$ cat config.mk
export PLATFORM = asap7
export DESIGN_NAME = fac_pipe
export DESIGN_NICKNAME = d
export VERILOG_FILES = /design/src/rtl/fac_pipe.sv
export SDC_FILE = /design/constraint.sdc
export NUM_CORES = 1
export LEC_CHECK = 0
export ABC_AREA = 1
export BUFFER_PORTS_ARGS = -buffer_cell BUFx2_ASAP7_75t_R
export CORE_MARGIN = 1
export CORE_UTILIZATION = 60
export CORNER = BC
export DETAILED_ROUTE_END_ITERATION = 8
export PLACE_DENSITY = 0.82
export SYNTH_ARGS = -nofsm -noshare
export SYNTH_HDL_FRONTEND = slang
export SYNTH_SLANG_ARGS = --single-unit
$ cat constraint.sdc
# times in ps, capacitances in fF
create_clock -name clk -period 290 [get_ports clk]
set_input_delay 43.5 -clock clk [delete_from_list [all_inputs] [get_ports clk]]
set_output_delay 43.5 -clock clk [all_outputs]
set_load 5 [all_outputs]
$ cat src/rtl/fac_pipe.sv
// Shared-factor expander for the masked Canright S-box: per-share GF(2^4)
// factor sums, registered through a 2-entry valid/ready buffer.
module fac_pipe #(
    parameter int SHARES = 2,
    parameter bit WIDE   = 1'b0,
    localparam int IW    = WIDE ? 8 : 4,
    localparam int OW    = WIDE ? 27 : 9
) (
    input  logic                 clk,
    input  logic                 rst_n,
    input  logic                 clr,
    input  logic                 in_valid,
    output logic                 in_ready,
    input  logic [SHARES*IW-1:0] in_data,
    output logic                 out_valid,
    input  logic                 out_ready,
    output logic [SHARES*OW-1:0] out_data,
    output logic [1:0]           count
);

    function automatic logic [8:0] nibFactor(input logic [3:0] n);
        logic [1:0] s;
        s = n[3:2] ^ n[1:0];
        return {s[1] ^ s[0], s, n[3] ^ n[2], n[3:2], n[1] ^ n[0], n[1:0]};
    endfunction

    logic [SHARES*OW-1:0] word;

    // Each share is expanded on its own; no bits cross share boundaries.
    for (genvar k = 0; k < SHARES; k++) begin : g_share
        if (WIDE) begin : g_wide
            logic [7:0] b;
            assign b = in_data[k*IW +: 8];
            assign word[k*OW +: OW] = {nibFactor(b[7:4] ^ b[3:0]),
                                       nibFactor(b[7:4]),
                                       nibFactor(b[3:0])};
        end else begin : g_narrow
            assign word[k*OW +: OW] = nibFactor(in_data[k*IW +: 4]);
        end
    end

    logic [SHARES*OW-1:0] mem_q [2];
    logic [SHARES*OW-1:0] data_q, data_d;
    logic                 wrPtr_q, wrPtr_d;
    logic                 rdPtr_q, rdPtr_d;
    logic [1:0]           count_q, count_d;
    logic                 push, pop;

    assign in_ready  = !clr && (count_q != 2'd2);
    assign out_valid = (count_q != 2'd0);
    assign out_data  = data_q;
    assign count     = count_q;
    assign push      = in_valid && in_ready;
    assign pop       = out_valid && out_ready && !clr;

    // The head is kept in its own register so it holds its last value once
    // the buffer drains instead of showing a stale slot.
    always_comb begin
        count_d = count_q;
        rdPtr_d = rdPtr_q ^ pop;
        wrPtr_d = wrPtr_q ^ push;
        data_d  = data_q;
        case ({push, pop})
            2'b10:   count_d = count_q + 2'd1;
            2'b01:   count_d = count_q - 2'd1;
            default: count_d = count_q;
        endcase
        if (clr) begin
            count_d = 2'd0;
            rdPtr_d = 1'b0;
            wrPtr_d = 1'b0;
        end else if (count_d != 2'd0) begin
            data_d = (push && (wrPtr_q == rdPtr_d)) ? word : mem_q[rdPtr_d];
        end
    end

    always_ff @(posedge clk or negedge rst_n) begin
        if (!rst_n) begin
            mem_q[0] <= '0;
            mem_q[1] <= '0;
            data_q   <= '0;
            wrPtr_q  <= 1'b0;
            rdPtr_q  <= 1'b0;
            count_q  <= 2'd0;
        end else begin
            if (push) begin
                mem_q[wrPtr_q] <= word;
            end
            data_q  <= data_d;
            wrPtr_q <= wrPtr_d;
            rdPtr_q <= rdPtr_d;
            count_q <= count_d;
        end
    end

endmodule

$ cat asap7_excerpts/config.mk
# From asap7/config.mk (excerpt)
# A value set with ?= is a default, which the design's own settings replace.
export DONT_USE_CELLS          = *x1p*_ASAP7* *xp*_ASAP7*
export DONT_USE_CELLS          += SDF* ICG*
export PLACE_DENSITY ?= 0.60
export MIN_ROUTING_LAYER       ?= M2
export MIN_CLK_ROUTING_LAYER   ?= M4
export MAX_ROUTING_LAYER       ?= M7
$ cat asap7_excerpts/tech.lef
# From asap7/lef/asap7_tech_1x_201209.lef (excerpt)
LAYER M1
  TYPE ROUTING ;
  DIRECTION VERTICAL ;
  PITCH 0.036 ;
  WIDTH 0.018 ;
END M1
LAYER M2
  TYPE ROUTING ;
  DIRECTION HORIZONTAL ;
  WIDTH 0.018 ;
  PITCH 0.045 0.036 ;
END M2
LAYER M3
  TYPE ROUTING ;
  DIRECTION VERTICAL ;
  PITCH 0.036 ;
  WIDTH 0.018 ;
END M3
LAYER M4
  TYPE ROUTING ;
  DIRECTION HORIZONTAL ;
  PITCH 0.048 ;
  WIDTH 0.024 ;
END M4
LAYER M5
  TYPE ROUTING ;
  DIRECTION VERTICAL ;
  PITCH 0.048 ;
  WIDTH 0.024 ;
END M5
LAYER M6
  TYPE ROUTING ;
  DIRECTION HORIZONTAL ;
  PITCH 0.064 ;
  WIDTH 0.032 ;
END M6
LAYER M7
  TYPE ROUTING ;
  DIRECTION VERTICAL ;
  PITCH 0.064 ;
  WIDTH 0.032 ;
  TYPE ROUTING ;
  DIRECTION VERTICAL ;
END M7
# From asap7/lef/asap7sc7p5t_28_R_1x_220121a.lef (excerpt)
SITE asap7sc7p5t
  CLASS CORE ;
  SIZE 0.054 BY 0.270 ;
END asap7sc7p5t
$ cat asap7_excerpts/setRC.tcl
# From asap7/setRC.tcl (excerpt)
# Resistance in kohm and capacitance in fF, per um of wire. Final timing uses extracted values instead.
set_layer_rc -layer M2 -resistance 4.62311E-02 -capacitance 1.84542E-01
set_layer_rc -layer M3 -resistance 3.63251E-02 -capacitance 1.53955E-01
set_layer_rc -layer M4 -resistance 2.03083E-02 -capacitance 1.89434E-01
set_layer_rc -layer M5 -resistance 1.93005E-02 -capacitance 1.71593E-01
set_layer_rc -layer M6 -resistance 1.18619E-02 -capacitance 1.76146E-01
set_layer_rc -layer M7 -resistance 1.25311E-02 -capacitance 1.47030E-01
set_wire_rc -signal -resistance 3.23151E-02 -capacitance 1.73323E-01
set_wire_rc -clock -resistance 5.13971E-02 -capacitance 1.44549E-01
$ cat asap7_excerpts/cells.lib
/* Excerpt of the cell library that the flow read, with its values unchanged. Cells: for some kinds
   of gate, the type with the most total area after synthesis of the first run. It also covers part
   of the worst setup path after layout of the first run. Delay tables are given for some arcs of
   that path. Units and nominal conditions, the same in each file, are given once. Everything else
   is left out. */
/* asap7/lib/NLDM/asap7sc7p5t_AO_RVT_FF_nldm_211120.lib.gz */
library (asap7sc7p5t_AO_RVT_FF_nldm_211120) {
  delay_model : table_lookup;
  capacitive_load_unit (1,ff);
  leakage_power_unit : "1pW";
  time_unit : "1ps";
  voltage_unit : "1V";
  nom_temperature : 0;
  nom_voltage : 0.77;
  operating_conditions (PVT_0P77V_0C) {
    process : 1;
    temperature : 0;
    voltage : 0.77;
  }
  lu_table_template (delay_template_7x7_x1) {
    variable_1 : input_net_transition;
    variable_2 : total_output_net_capacitance;
  }
  cell (AOI21x1_ASAP7_75t_R) {
    area : 0.11664;
    leakage_power () {
      value : 80.7926;
    }
    pin (Y) {
      direction : output;
      function : "(!A1 * !B) + (!A2 * !B)";
      timing () {
        related_pin : "A1";
        timing_sense : negative_unate;
        timing_type : combinational;
        cell_fall (delay_template_7x7_x1) {
          index_1 ("5, 10, 20, 40, 80, 160, 320");
          index_2 ("0.36, 0.72, 1.44, 2.88, 5.76, 11.52, 23.04");
          values ( \
            "5.51302, 6.27538, 7.81533, 10.717, 16.4825, 28.006, 50.8797", \
            "6.77372, 7.69023, 9.24866, 12.1756, 17.986, 29.4438, 52.3248", \
            "8.44254, 9.59539, 11.6772, 15.1407, 21.0177, 32.4802, 55.4342", \
            "10.4824, 11.9973, 14.7353, 19.315, 26.7816, 38.7361, 61.7303", \
            "13.1093, 15.0136, 18.5546, 24.4104, 34.1951, 49.7309, 74.2689", \
            "16.2209, 18.8144, 23.2146, 30.9291, 43.7946, 63.9627, 95.6894", \
            "19.7663, 23.1971, 29.0165, 39.1292, 55.4806, 82.2676, 123.431" \
          );
        }
      }
    }
    pin (A1) {
      direction : input;
      capacitance : 1.23979;
    }
    pin (A2) {
      direction : input;
      capacitance : 1.08977;
    }
    pin (B) {
      direction : input;
      capacitance : 1.24162;
    }
  }
}
/* asap7/lib/NLDM/asap7sc7p5t_OA_RVT_FF_nldm_211120.lib.gz */
library (asap7sc7p5t_OA_RVT_FF_nldm_211120) {
  lu_table_template (delay_template_7x7_x1) {
    variable_1 : input_net_transition;
    variable_2 : total_output_net_capacitance;
  }
  cell (OAI21x1_ASAP7_75t_R) {
    area : 0.11664;
    leakage_power () {
      value : 91.5746;
    }
    pin (Y) {
      direction : output;
      function : "(!A1 * !A2) + (!B)";
      timing () {
        related_pin : "A2";
        timing_sense : negative_unate;
        timing_type : combinational;
        cell_rise (delay_template_7x7_x1) {
          index_1 ("5, 10, 20, 40, 80, 160, 320");
          index_2 ("0.72, 1.44, 2.88, 5.76, 11.52, 23.04, 46.08");
          values ( \
            "7.62249, 9.5004, 13.1941, 20.5259, 35.1274, 64.3086, 122.646", \
            "8.79694, 10.7015, 14.4116, 21.754, 36.3768, 65.5727, 123.861", \
            "10.6223, 12.7978, 16.8088, 24.1873, 38.8103, 68.0325, 126.366", \
            "13.2696, 15.9262, 20.5735, 28.794, 43.4584, 72.717, 131.206", \
            "17.2274, 20.5181, 26.2519, 36.0986, 52.9224, 82.4706, 140.835", \
            "23.354, 27.4966, 34.5892, 46.7621, 66.4664, 100.974, 160.968", \
            "32.9131, 38.2257, 47.4283, 62.7154, 87.3468, 128.026, 197.173" \
          );
        }
      }
    }
    pin (A1) {
      direction : input;
      capacitance : 1.23921;
    }
    pin (A2) {
      direction : input;
      capacitance : 1.07892;
    }
    pin (B) {
      direction : input;
      capacitance : 1.37889;
    }
  }
}
/* asap7/lib/NLDM/asap7sc7p5t_SIMPLE_RVT_FF_nldm_211120.lib.gz */
library (asap7sc7p5t_SIMPLE_RVT_FF_nldm_250407) {
  lu_table_template (delay_template_7x7) {
    variable_1 : input_net_transition;
    variable_2 : total_output_net_capacitance;
  }
  cell (NAND2x2_ASAP7_75t_R) {
    area : 0.1458;
    pin (Y) {
      direction : output;
      function : "(!A) + (!B)";
      timing () {
        related_pin : "A";
        timing_sense : negative_unate;
        timing_type : combinational;
        cell_rise (delay_template_7x7) {
          index_1 ("5, 10, 20, 40, 80, 160, 320");
          index_2 ("1.44, 2.88, 5.76, 11.52, 23.04, 46.08, 92.16");
          values ( \
            "7.70223, 9.71987, 13.6363, 21.3366, 36.6264, 67.135, 128.084", \
            "9.34862, 11.3785, 15.3199, 23.0438, 38.3531, 68.8662, 129.848", \
            "12.2252, 14.6549, 18.7669, 26.515, 41.8539, 72.3806, 133.367", \
            "16.3774, 19.5022, 24.8643, 33.517, 48.88, 79.4439, 140.475", \
            "22.4811, 26.5498, 33.5988, 44.9362, 62.9085, 93.5507, 154.657", \
            "31.7285, 37.1278, 46.3945, 61.2255, 84.9883, 121.485, 183.076", \
            "46.8582, 53.7978, 65.5195, 85.1937, 116.415, 164.683, 238.864" \
          );
        }
      }
    }
    pin (A) {
      direction : input;
      capacitance : 2.09909;
    }
    pin (B) {
      direction : input;
      capacitance : 2.22176;
    }
  }
  cell (NOR2x1_ASAP7_75t_R) {
    area : 0.08748;
    cell_leakage_power : 45.8729;
    leakage_power () {
      value : 45.8729;
    }
    pin (Y) {
      direction : output;
      function : "(!A * !B)";
    }
    pin (A) {
      direction : input;
      capacitance : 1.08944;
    }
    pin (B) {
      direction : input;
      capacitance : 1.10419;
    }
  }
}
/* asap7/lib/NLDM/asap7sc7p5t_SEQ_RVT_FF_nldm_220123.lib */
library (asap7sc7p5t_SEQ_RVT_FF_nldm_220123) {
  cell (DFFASRHQNx1_ASAP7_75t_R) {
    area : 0.37908;
    leakage_power () {
      value : 190.671;
    }
    pin (QN) {
      direction : output;
      function : "IQN";
    }
    pin (CLK) {
      direction : input;
      capacitance : 0.503152;
    }
    pin (D) {
      direction : input;
      capacitance : 0.623429;
    }
    pin (RESETN) {
      direction : input;
      capacitance : 0.802909;
    }
    pin (SETN) {
      direction : input;
      capacitance : 1.16446;
    }
    ff (IQN,IQNN) {
      clear : "!SETN";
      clocked_on : "CLK";
      next_state : "!D";
      preset : "!RESETN";
    }
  }
}
Word-level counts from Yosys, hierarchy flattened:

Cells that the tools add are included.

* add/sub/neg operators: 2
* $mul: 0
* div/mod/pow operators: 0
* magnitude comparators: 3
* equal/unequal tests: 4
* shift operators: 0
* muxes and demuxes: 11
* bitwise gates (word level): 13
* reductions and logical operators: 10

Operators by type and width (count)
* two-way mux 18 bit: 5
* bitwise mux 36 bit: 1
* demux 18 bit (select 1 bit): 1
* XOR 1 bit: 8
* logical AND 1 bit: 6
* >= comparator 2 bit (second input constant): 2
* inverter 1 -> 2 bit: 2
* case mux 2 bit (2 select lines): 1
* nonzero test 2 bit: 2
* XOR 2 bit: 2
* adder 2 x 1 -> 2 bit (second input constant): 1
* == test 2 x 1 -> 1 bit (second input constant): 1
* == test 2 bit (second input constant): 1
* less-than comparator 2 x 1 -> 1 bit (second input constant): 1
* two-way mux 1 bit: 2
* two-way mux 2 bit: 1
* inequality test 2 bit (second input constant): 1
* AND reduction 2 bit: 1
* subtractor 2 x 1 -> 2 bit (second input constant): 1
* == test 1 bit: 1
* logical NOT 1 bit: 1
* inverter 1 bit: 1

* bits in registers: 58
* latch bits: 0
* memory bits (writable): 0
* bits in read-only memories: 0
* input port bits: 13
* output and inout bits: 22
* memories kept: 0

Longest topological paths before layout:

Gate-level depths: netlist of the first run.

* word-level depth: 9
* depth in mapped cells: 13

Worst setup path before layout of the first run:

No wires, ideal clock.

* path type: register to register
* start: reg count_q[1] (netlist: count[1])
* end: reg data_q[11] (netlist: out_data[11])
* setup time: 14.8 ps
* arrival: 223.9 ps
* data required time: 275.2 ps
* setup slack: 51.2 ps
* stages on the path, launching flop included: 11
* clock period less this slack: 238.8 ps
* cells stage by stage: DFFASRHQNx1 > INVx3 > AND3x1 > NAND2x1 > NAND2x1 > NOR2x1 > INVx1 > AOI21x1 > BUFx12f > NAND2x2 > NAND2x2

* longest elaborated chain between the ends: 9
* elaborated cells on any way between the ends: 21

RTL lines
* start, declared: RTL line 46 `logic [1:0] count_q, count_d;`
* start signal, assigned: RTL line 92 `count_q <= count_d;`
* nonzero test 2 bit: RTL line 50 `assign out_valid = (count_q != 2'd0);`
* logical AND 1 bit (2 in a row): RTL line 54 `assign pop = out_valid && out_ready && !clr;`
* XOR 1 bit: RTL line 60 `rdPtr_d = rdPtr_q ^ pop;`
* inverter 1 -> 2 bit (not written as such): RTL line 73 `data_d = (push && (wrPtr_q == rdPtr_d)) ? word : mem_q[rdPtr_d];`
* two-way mux 18 bit (not written as such) (3 in a row): RTL line 73
* two-way mux 18 bit: RTL line 73
* end signal, assigned: RTL line 89 `data_q <= data_d;`
* end, declared: RTL line 43 `logic [SHARES*OW-1:0] data_q, data_d;`

Parallel ways exist; a longest one is shown, timed or not. The select of a mux whose other input is x is not followed.
A chain may end at the register's enable or synchronous reset.

Worst setup path in the final report of the first run:

* start: reg count_q[0] (netlist: count[0])
* end: reg data_q[2] (netlist: out_data[2])

The elaborated chain is that of the path after synthesis.

Use of the excerpt's cells after synthesis of the first run:

Instances and area
* DFFASRHQNx1: count 58, area of all instances 21.987 sq um
* NOR2x1: count 75, area of all instances 6.561 sq um
* AOI21x1: count 50, area of all instances 5.832 sq um
* OAI21x1: count 28, area of all instances 3.266 sq um
* NAND2x2: count 21, area of all instances 3.062 sq um
* other types (20): count 151, area of all instances 12.845 sq um
* all cells: count 383, area of all instances 53.552 sq um

Worst setup path after layout of the first run, arc by arc:

Loads are pin plus wire capacitance. Wire resistance can move a delay away from a plain table lookup.

* path type: register to register
* clock arrival at the launching flip-flop: 45.1 ps

Arc by arc
* DFFASRHQNx1: pins CLK->QN, edges rise->fall, input wire delay 0.0 ps, slew at the input 23.4 ps, load capacitance 9.41 fF, arc delay 70.7 ps
* NAND2x2: pins A->Y, edges fall->rise, input wire delay 0.8 ps, slew at the input 61.1 ps, load capacitance 1.85 fF, arc delay 20.6 ps
* NAND2x1: pins B->Y, edges rise->fall, input wire delay 0.2 ps, slew at the input 21.2 ps, load capacitance 3.89 fF, arc delay 16.0 ps
* OAI21x1: pins A2->Y, edges fall->rise, input wire delay 0.5 ps, slew at the input 23.3 ps, load capacitance 10.07 fF, arc delay 34.6 ps
* AOI21x1: pins A1->Y, edges rise->fall, input wire delay 1.6 ps, slew at the input 68.3 ps, load capacitance 1.30 fF, arc delay 16.7 ps
* OAI21x1: pins A1->Y, edges fall->rise, input wire delay 0.1 ps, slew at the input 21.0 ps, load capacitance 1.62 fF, arc delay 14.7 ps
* BUFx3: pins A->Y, edges rise->rise, input wire delay 0.0 ps, slew at the input 17.9 ps, load capacitance 22.51 fF, arc delay 30.0 ps
* NOR2x1: pins B->Y, edges rise->fall, input wire delay 7.8 ps, slew at the input 57.7 ps, load capacitance 1.35 fF, arc delay 15.8 ps
* OAI21x1: pins A1->Y, edges fall->rise, input wire delay 0.1 ps, slew at the input 18.7 ps, load capacitance 2.35 fF, arc delay 16.0 ps
* NAND2x2: pins B->Y, edges rise->fall, input wire delay 0.2 ps, slew at the input 21.4 ps, load capacitance 0.83 fF, arc delay 6.7 ps

* arrival: 298.6 ps
* data required time: 331.6 ps
* setup slack: 33.0 ps

==> results.json, run 1 <==
{
  "final_common_cell": "NOR2x1",
  "n_fill_cell": 474,
  "seq_area_frac_synth_pct": 41.1,
  "ir_drop_uv": 4710,
  "io_pins": 35,
  "drt_wl_total_um": 917,
  "fin_crit_sh_pct": 88.6,
  "ys_warn_count": 1,
  "register_area_um2": 22.0,
  "setup_viol": 0,
  "ys_seq_elements": 58,
  "grt_usage_pct": 8.93,
  "status": "finished clean",
  "m4_length_um": 109,
  "period_needed_ps": 257,
  "maxCapViolations": 0,
  "max_slew_margin_pct": 41.2,
  "critPathLaunchType": "flip-flop",
  "cts_hold_buffers": 0,
  "startpoint": "count[0]",
  "worstHoldStart": "in_data[1]",
  "wl_m3_um": 461,
  "end_kind": "flip-flop",
  "die_w_um": 11.4,
  "hold_path_class": "in2reg",
  "fin_tns_setup_ps": 0,
  "synth.distinct_cells": 25,
  "clk_path_buf_depth": 2,
  "drt-m2-wl_um": 325,
  "final_cell_mix": "NOR2x1 (75), DFFASRHQNx1 (58), TIEHIx1 (58)",
  "dieArea_um2": 131,
  "ant_nets": 0,
  "synth_area_um2": 53.6,
  "grt_pass1_wl_um": 1540,
  "place_congestion": 0.556,
  "syn_to_final_growth_pct": 13.9,
  "crit_fanout": 18,
  "slowest_stage": "DFFASRHQNx1",
  "antennaDiodeCount": 0,
  "multiInputGateArea_um2": 27.3,
  "design_power_total_mw": 1.07,
  "tritoncts": "done",
  "syn_avg_cell_area_um2": 0.140,
  "hold_viol": 0,
  "cts_setup_buffers": 0,
  "arrival_ps": 299,
  "drc": 0,
  "clock_skew_ps": 3.63,
  "globalRouteOverflowTotal": 0,
  "rows": 34,
  "worstMarginPinSlew_ps": 188,
  "avgViaCountPerCell": 6.49,
  "nets": 489,
  "dieHeight_um": 11.4,
  "drive_above_1_share_pct": 21.0,
  "slowest_delay_ps": 71,
  "first_pass_iters": 3,
  "clk_latency_ps": 45,
  "initial_utilization_pct": 62.1,
  "root_buffer": "BUFx2",
  "fin_cells": 549,
  "worstPathCellList": "NAND2x2 > NAND2x1 > OAI21x1 > AOI21x1 > OAI21x1 > BUFx3 > NOR2x1 > OAI21x1 > NAND2x2",
  "slew_violations": 0,
  "numCtsBuffers": 9,
  "grt_max_degree": 59,
  "initialDrtViolationCount": 69,
  "cts_resized": 0,
  "wl_per_cell_um": 1.67,
  "rsz0062_at_grt": "no",
  "clock_sinks": 58,
  "power_leakage_nw": 28.4,
  "dp_cells": 533,
  "critPathMostFrequentCell": "OAI21x1",
  "hpwlAfterDp_um": 661,
  "htreeDepth": 3,
  "hold_ws_ps": 15.4,
  "r2r-start": "count[0]",
  "critPathRequiredTime_ps": 332,
  "vias": 3561,
  "grt_pass1_vias": 3276,
  "final_util_pct": 70.7,
  "critPathKind": "reg2reg",
  "io_buffers": 34,
  "clkTransAtPathRegs_ps": 24,
  "syn_inst": 383,
  "fmax_mhz": 3890,
  "core-area_um2": 86.3,
  "cellPowerDensity_nw_per_um2": 17600
}
==> flip-flops by register name, indices dropped and copies added (netlist names) <==
register,flops
count,2
mem_q,36
out_data,18
rdPtr_q,1
wrPtr_q,1
==> where the power goes <==
| group | switching (mW) | internal [mW] |
|---|---|---|
| clock | 0.117 | 0.0912 |
| sequential | 0.0567 | 0.371 |
| combinational | 0.267 | 0.172 |
==> critical path: cells and delay by family, from the launching register on <==
| family | cells | cell delay (ps) |
|---|---|---|
| AND/OR/NAND/NOR | 4 | 59 |
| AO/OA/AOI/OAI | 4 | 82 |
| flip-flops | 1 | 71 |
| buffers and inverters | 1 | 30 |
==> worst paths after layout <==
kind / slack, ps / end / cells after the start
worst max register to register: 33 / out_data[2] / 9
max in group asynchronous: 221 / mem_q[24] / 1
worst max-delay path: 33 / out_data[2] / 9
worst min-delay path: 15 / mem_q[1] / 2
worst min register to register: 48 / out_data[3] / 3
min in group asynchronous: 33 / count[0] / 1
==> per-stage QoR <==
stage	setup slack (ps)	cell area (um2)
5_1_grt	26.7	61.0
3_5_place_dp	40.4	59.6
3_3_place_gp	47.2	59.6
2_1_floorplan	51.2	56.0
6_report	33.0	61.0
4_1_cts	35.9	61.0
==> cell type report <==
class / count / share of cell area, %
multi-input combinational: 258 / 44.7
sequential: 58 / 36.0
timing repair buffer: 47 / 6.12
tie: 58 / 4.16
inverter: 44 / 3.35
tap: 68 / 3.25
clock buffer: 12 / 1.86
clock inverter: 4 / 0.478
==> metal layers <==
metal	global-route usage (%)	vias up	part of all wire [%]
M7	0	-	0
M6	0	0	0
M2	21.2	1949	35
M3	17.8	234	50
M1	-	1350	-
M5	2.46	0	2.2
M4	2.34	28	12
==> synthesized netlist by cell type <==
cell / number / share of area, %
NOR2x1: 75 / 12
DFFASRHQNx1: 58 / 41
AOI21x1: 50 / 11
AO21x1: 40 / 6.5
INVx1: 40 / 3.3
OAI21x1: 28 / 6.1
NAND2x2: 21 / 5.7
BUFx2: 14 / 1.9
NAND2x1: 14 / 2.3
AND3x1: 11 / 1.8
XOR2x2: 8 / 2.4
BUFx6f: 5 / 1.4
NAND3x1: 3 / 0.90
BUFx3: 2 / 0.33
INVx2: 2 / 0.22
NOR2x2: 2 / 0.54
XNOR2x2: 2 / 0.60
AND2x4: 1 / 0.27
AND4x1: 1 / 0.19
BUFx12f: 1 / 0.49
INVx3: 1 / 0.14
INVx5: 1 / 0.19
NOR3x1: 1 / 0.30
OR4x1: 1 / 0.19
TIEHIx1: 1 / 0.082
==> cells by family (layout without fill, tap and decap cells) <==
logic type / Yosys count / count (layout) / share of synthesized area (%)
buf+inv: 66 / 107 / 7.90
simple gates: 130 / 130 / 24.4
xor+xnor: 10 / 10 / 2.99
flops: 58 / 58 / 41.1
compound gates: 118 / 118 / 23.5
other cells: 1 / 58 / 0.0817
Power figures use the tool's default switching activity.
==> run 2, diff against run 1 <==
--- a/config.mk
+++ b/config.mk
@@ -7,11 +7,13 @@
 export LEC_CHECK = 0
 export ABC_AREA = 1
 export BUFFER_PORTS_ARGS = -buffer_cell BUFx2_ASAP7_75t_R
+export CELL_PAD_IN_SITES_DETAIL_PLACEMENT = 1
+export CELL_PAD_IN_SITES_GLOBAL_PLACEMENT = 1
 export CORE_MARGIN = 1
-export CORE_UTILIZATION = 60
+export CORE_UTILIZATION = 49
 export CORNER = BC
 export DETAILED_ROUTE_END_ITERATION = 8
-export PLACE_DENSITY = 0.82
+export PLACE_DENSITY_LB_ADDON = 0.1
 export SYNTH_ARGS = -nofsm -noshare
 export SYNTH_HDL_FRONTEND = slang
 export SYNTH_SLANG_ARGS = --single-unit
==> run 2 against run 1 <==
Final cell count up 1.3%. Design area is 1.1% higher. Sequential cell count is the same. Power is 4.6% higher. Wire length rose by 12%. Hold slack worse by 0.81 ps. Global-route usage fell by 0.18 points. Sequential power about the same. Highest routed layer unchanged. First-iteration DRC count shrank 8.7%. Setup slack improved by 6.4 ps. Largest power group unchanged. Sequential share of layout area fell by 0.38 points.
==> results.json, run 2 (synthesis results as in run 1) <==
{
  "grt_pass1_wl_um": 1690,
  "die_w_um": 12.5,
  "r2r-start": "count[1]",
  "dpl-instance-area_um2": 59.9,
  "clkTransAtPathRegs_ps": 23,
  "cp_num_buf_inv": 2,
  "critPathRequiredTime_ps": 321,
  "pwr-share-seq_pct": 38.1,
  "drive_above_1_share_pct": 20.8,
  "largest_register_ffs": 36,
  "core-area_um2": 107,
  "drt_wl_total_um": 1030,
  "clock_power_share_pct": 22.7,
  "switching_power_uw": 435,
  "worstMarginPinSlew_ps": 224,
  "final_cell_mix": "NOR2x1 (75), DFFASRHQNx1 (58), TIEHIx1 (58)",
  "antennaDiodeCount": 0,
  "numCtsBuffers": 9,
  "worstHoldStart": "in_data[2]",
  "period_needed_ps": 251,
  "grt_usage_pct": 8.75,
  "nets": 489,
  "rsz0062_at_grt": "no",
  "first_pass_iters": 3,
  "cts_hold_buffers": 0,
  "crit_family": "simple AND/OR/NAND/NOR gates",
  "crit_fanout": 18,
  "dieArea_um2": 155,
  "syn_to_final_growth_pct": 15.1,
  "worstPathCellList": "INVx3 > AND3x1 > NAND2x1 > NAND2x1 > NOR2x1 > OAI21x1 > BUFx3 > OAI21x1 > NAND2x2",
  "clock_skew_ps": 3.87,
  "tritoncts": "done",
  "power.internal_uw": 689,
  "clk_path_buf_depth": 2,
  "slew_violations": 0,
  "clk_latency_ps": 46,
  "globalRouteOverflowTotal": 0,
  "design_power_total_mw": 1.12,
  "ant_nets": 0,
  "status": "finished clean",
  "setup_viol": 0,
  "maxCapViolations": 0,
  "arrival_ps": 282,
  "hpwlAfterDp_um": 750,
  "fin_area_um2": 61.6,
  "rows": 38,
  "hold_path_class": "in2reg",
  "slowest_delay_ps": 67,
  "power_leakage_nw": 28.8,
  "startpoint": "count[1]",
  "io_buffers": 34,
  "clock_sinks": 58,
  "cts_resized": 0,
  "io_pins": 35,
  "wl_per_cell_um": 1.85,
  "fmax_mhz": 3990,
  "dieHeight_um": 12.5,
  "cellPowerDensity_nw_per_um2": 18200,
  "p_comb_share_pct": 39.3,
  "hold_viol": 0,
  "grt_pass1_vias": 3379,
  "fin_crit_sh_pct": 86.4,
  "root_buffer": "BUFx2",
  "ir_drop_uv": 5710,
  "final_common_cell": "NOR2x1",
  "vias": 3513,
  "regMostFlops": "mem_q",
  "hold_ws_ps": 14.5,
  "grt_max_degree": 59,
  "end_kind": "flip-flop",
  "htreeDepth": 3,
  "drc": 0,
  "initialDrtViolationCount": 63,
  "fin_tns_setup_ps": 0,
  "place_congestion": 0.546,
  "cts_setup_buffers": 0,
  "slowest_stage": "DFFASRHQNx1",
  "avgViaCountPerCell": 6.32,
  "swShare_pct": 38.7,
  "initial_utilization_pct": 50.1,
  "max_slew_margin_pct": 30.1,
  "critPathLaunchType": "flip-flop",
  "critPathKind": "reg2reg"
}
## run 2: changes by cell type in the layout (fill, tap and decap cells not counted)
cell / before / now
BUFx12: 1 / 3
BUFx3: 11 / 10
BUFx6f: 2 / 3
BUFx8: 1 / 2
INVx3: 5 / 1
## run 2: power by group through the flow
stage,combinational [mW],clock (mW),sequential [mW]
final,0.442,0.255,0.428
after global routing,0.465,0.267,0.432
after CTS,0.446,0.257,0.428
after detailed placement,0.445,0,0.436
after global placement,0.439,0,0.434
after floorplan,0.377,0,0.426
## run 2: path summary, 6_finish.rpt
kind                            cells after the start  slack (ps)      endpoint
worst max-delay path                                9          39   out_data[5]
worst min-delay path                                2          15      mem_q[3]
worst max register to register                      9          39   out_data[5]
worst min register to register                      3          48   out_data[1]
max in group asynchronous                           1         212   out_data[1]
min in group asynchronous                           1          21  out_data[10]
## run 2: through the flow
step	std cells	util, %	setup slack [ps]
final	556	57.6	39.4
after CTS	556	57.6	40.1
after global placement	541	56.0	47.7
after floorplan	440	-	51.2
after detailed placement	541	56.0	45.2
after global routing	556	57.6	31.5
## run 2: per-layer routing
metal	vias to the layer above	wire, um	global-route usage [%]
M1	1349	-	-
M5	0	27	2.64
M6	0	0	0
M7	-	0	0
M3	139	514	17.7
M2	1997	412	20.4
M4	28	71	2.16
## run 2: worst reg2reg max path, stage delays in order, from the launching register on
cell,delay [ps]
DFFASRHQNx1,67
INVx3,20
AND3x1,26
NAND2x1,9
NAND2x1,13
NOR2x1,16
OAI21x1,12
BUFx3,33
OAI21x1,29
NAND2x2,10
## run 2: cell type report
type,count,area [um2]
timing repair buffer,47,3.79
inverter,44,2.04
tie,58,2.54
tap,76,2.22
multi-input combinational,258,27.3
sequential,58,22.0
clock buffer,15,1.78
fill,796,45.3
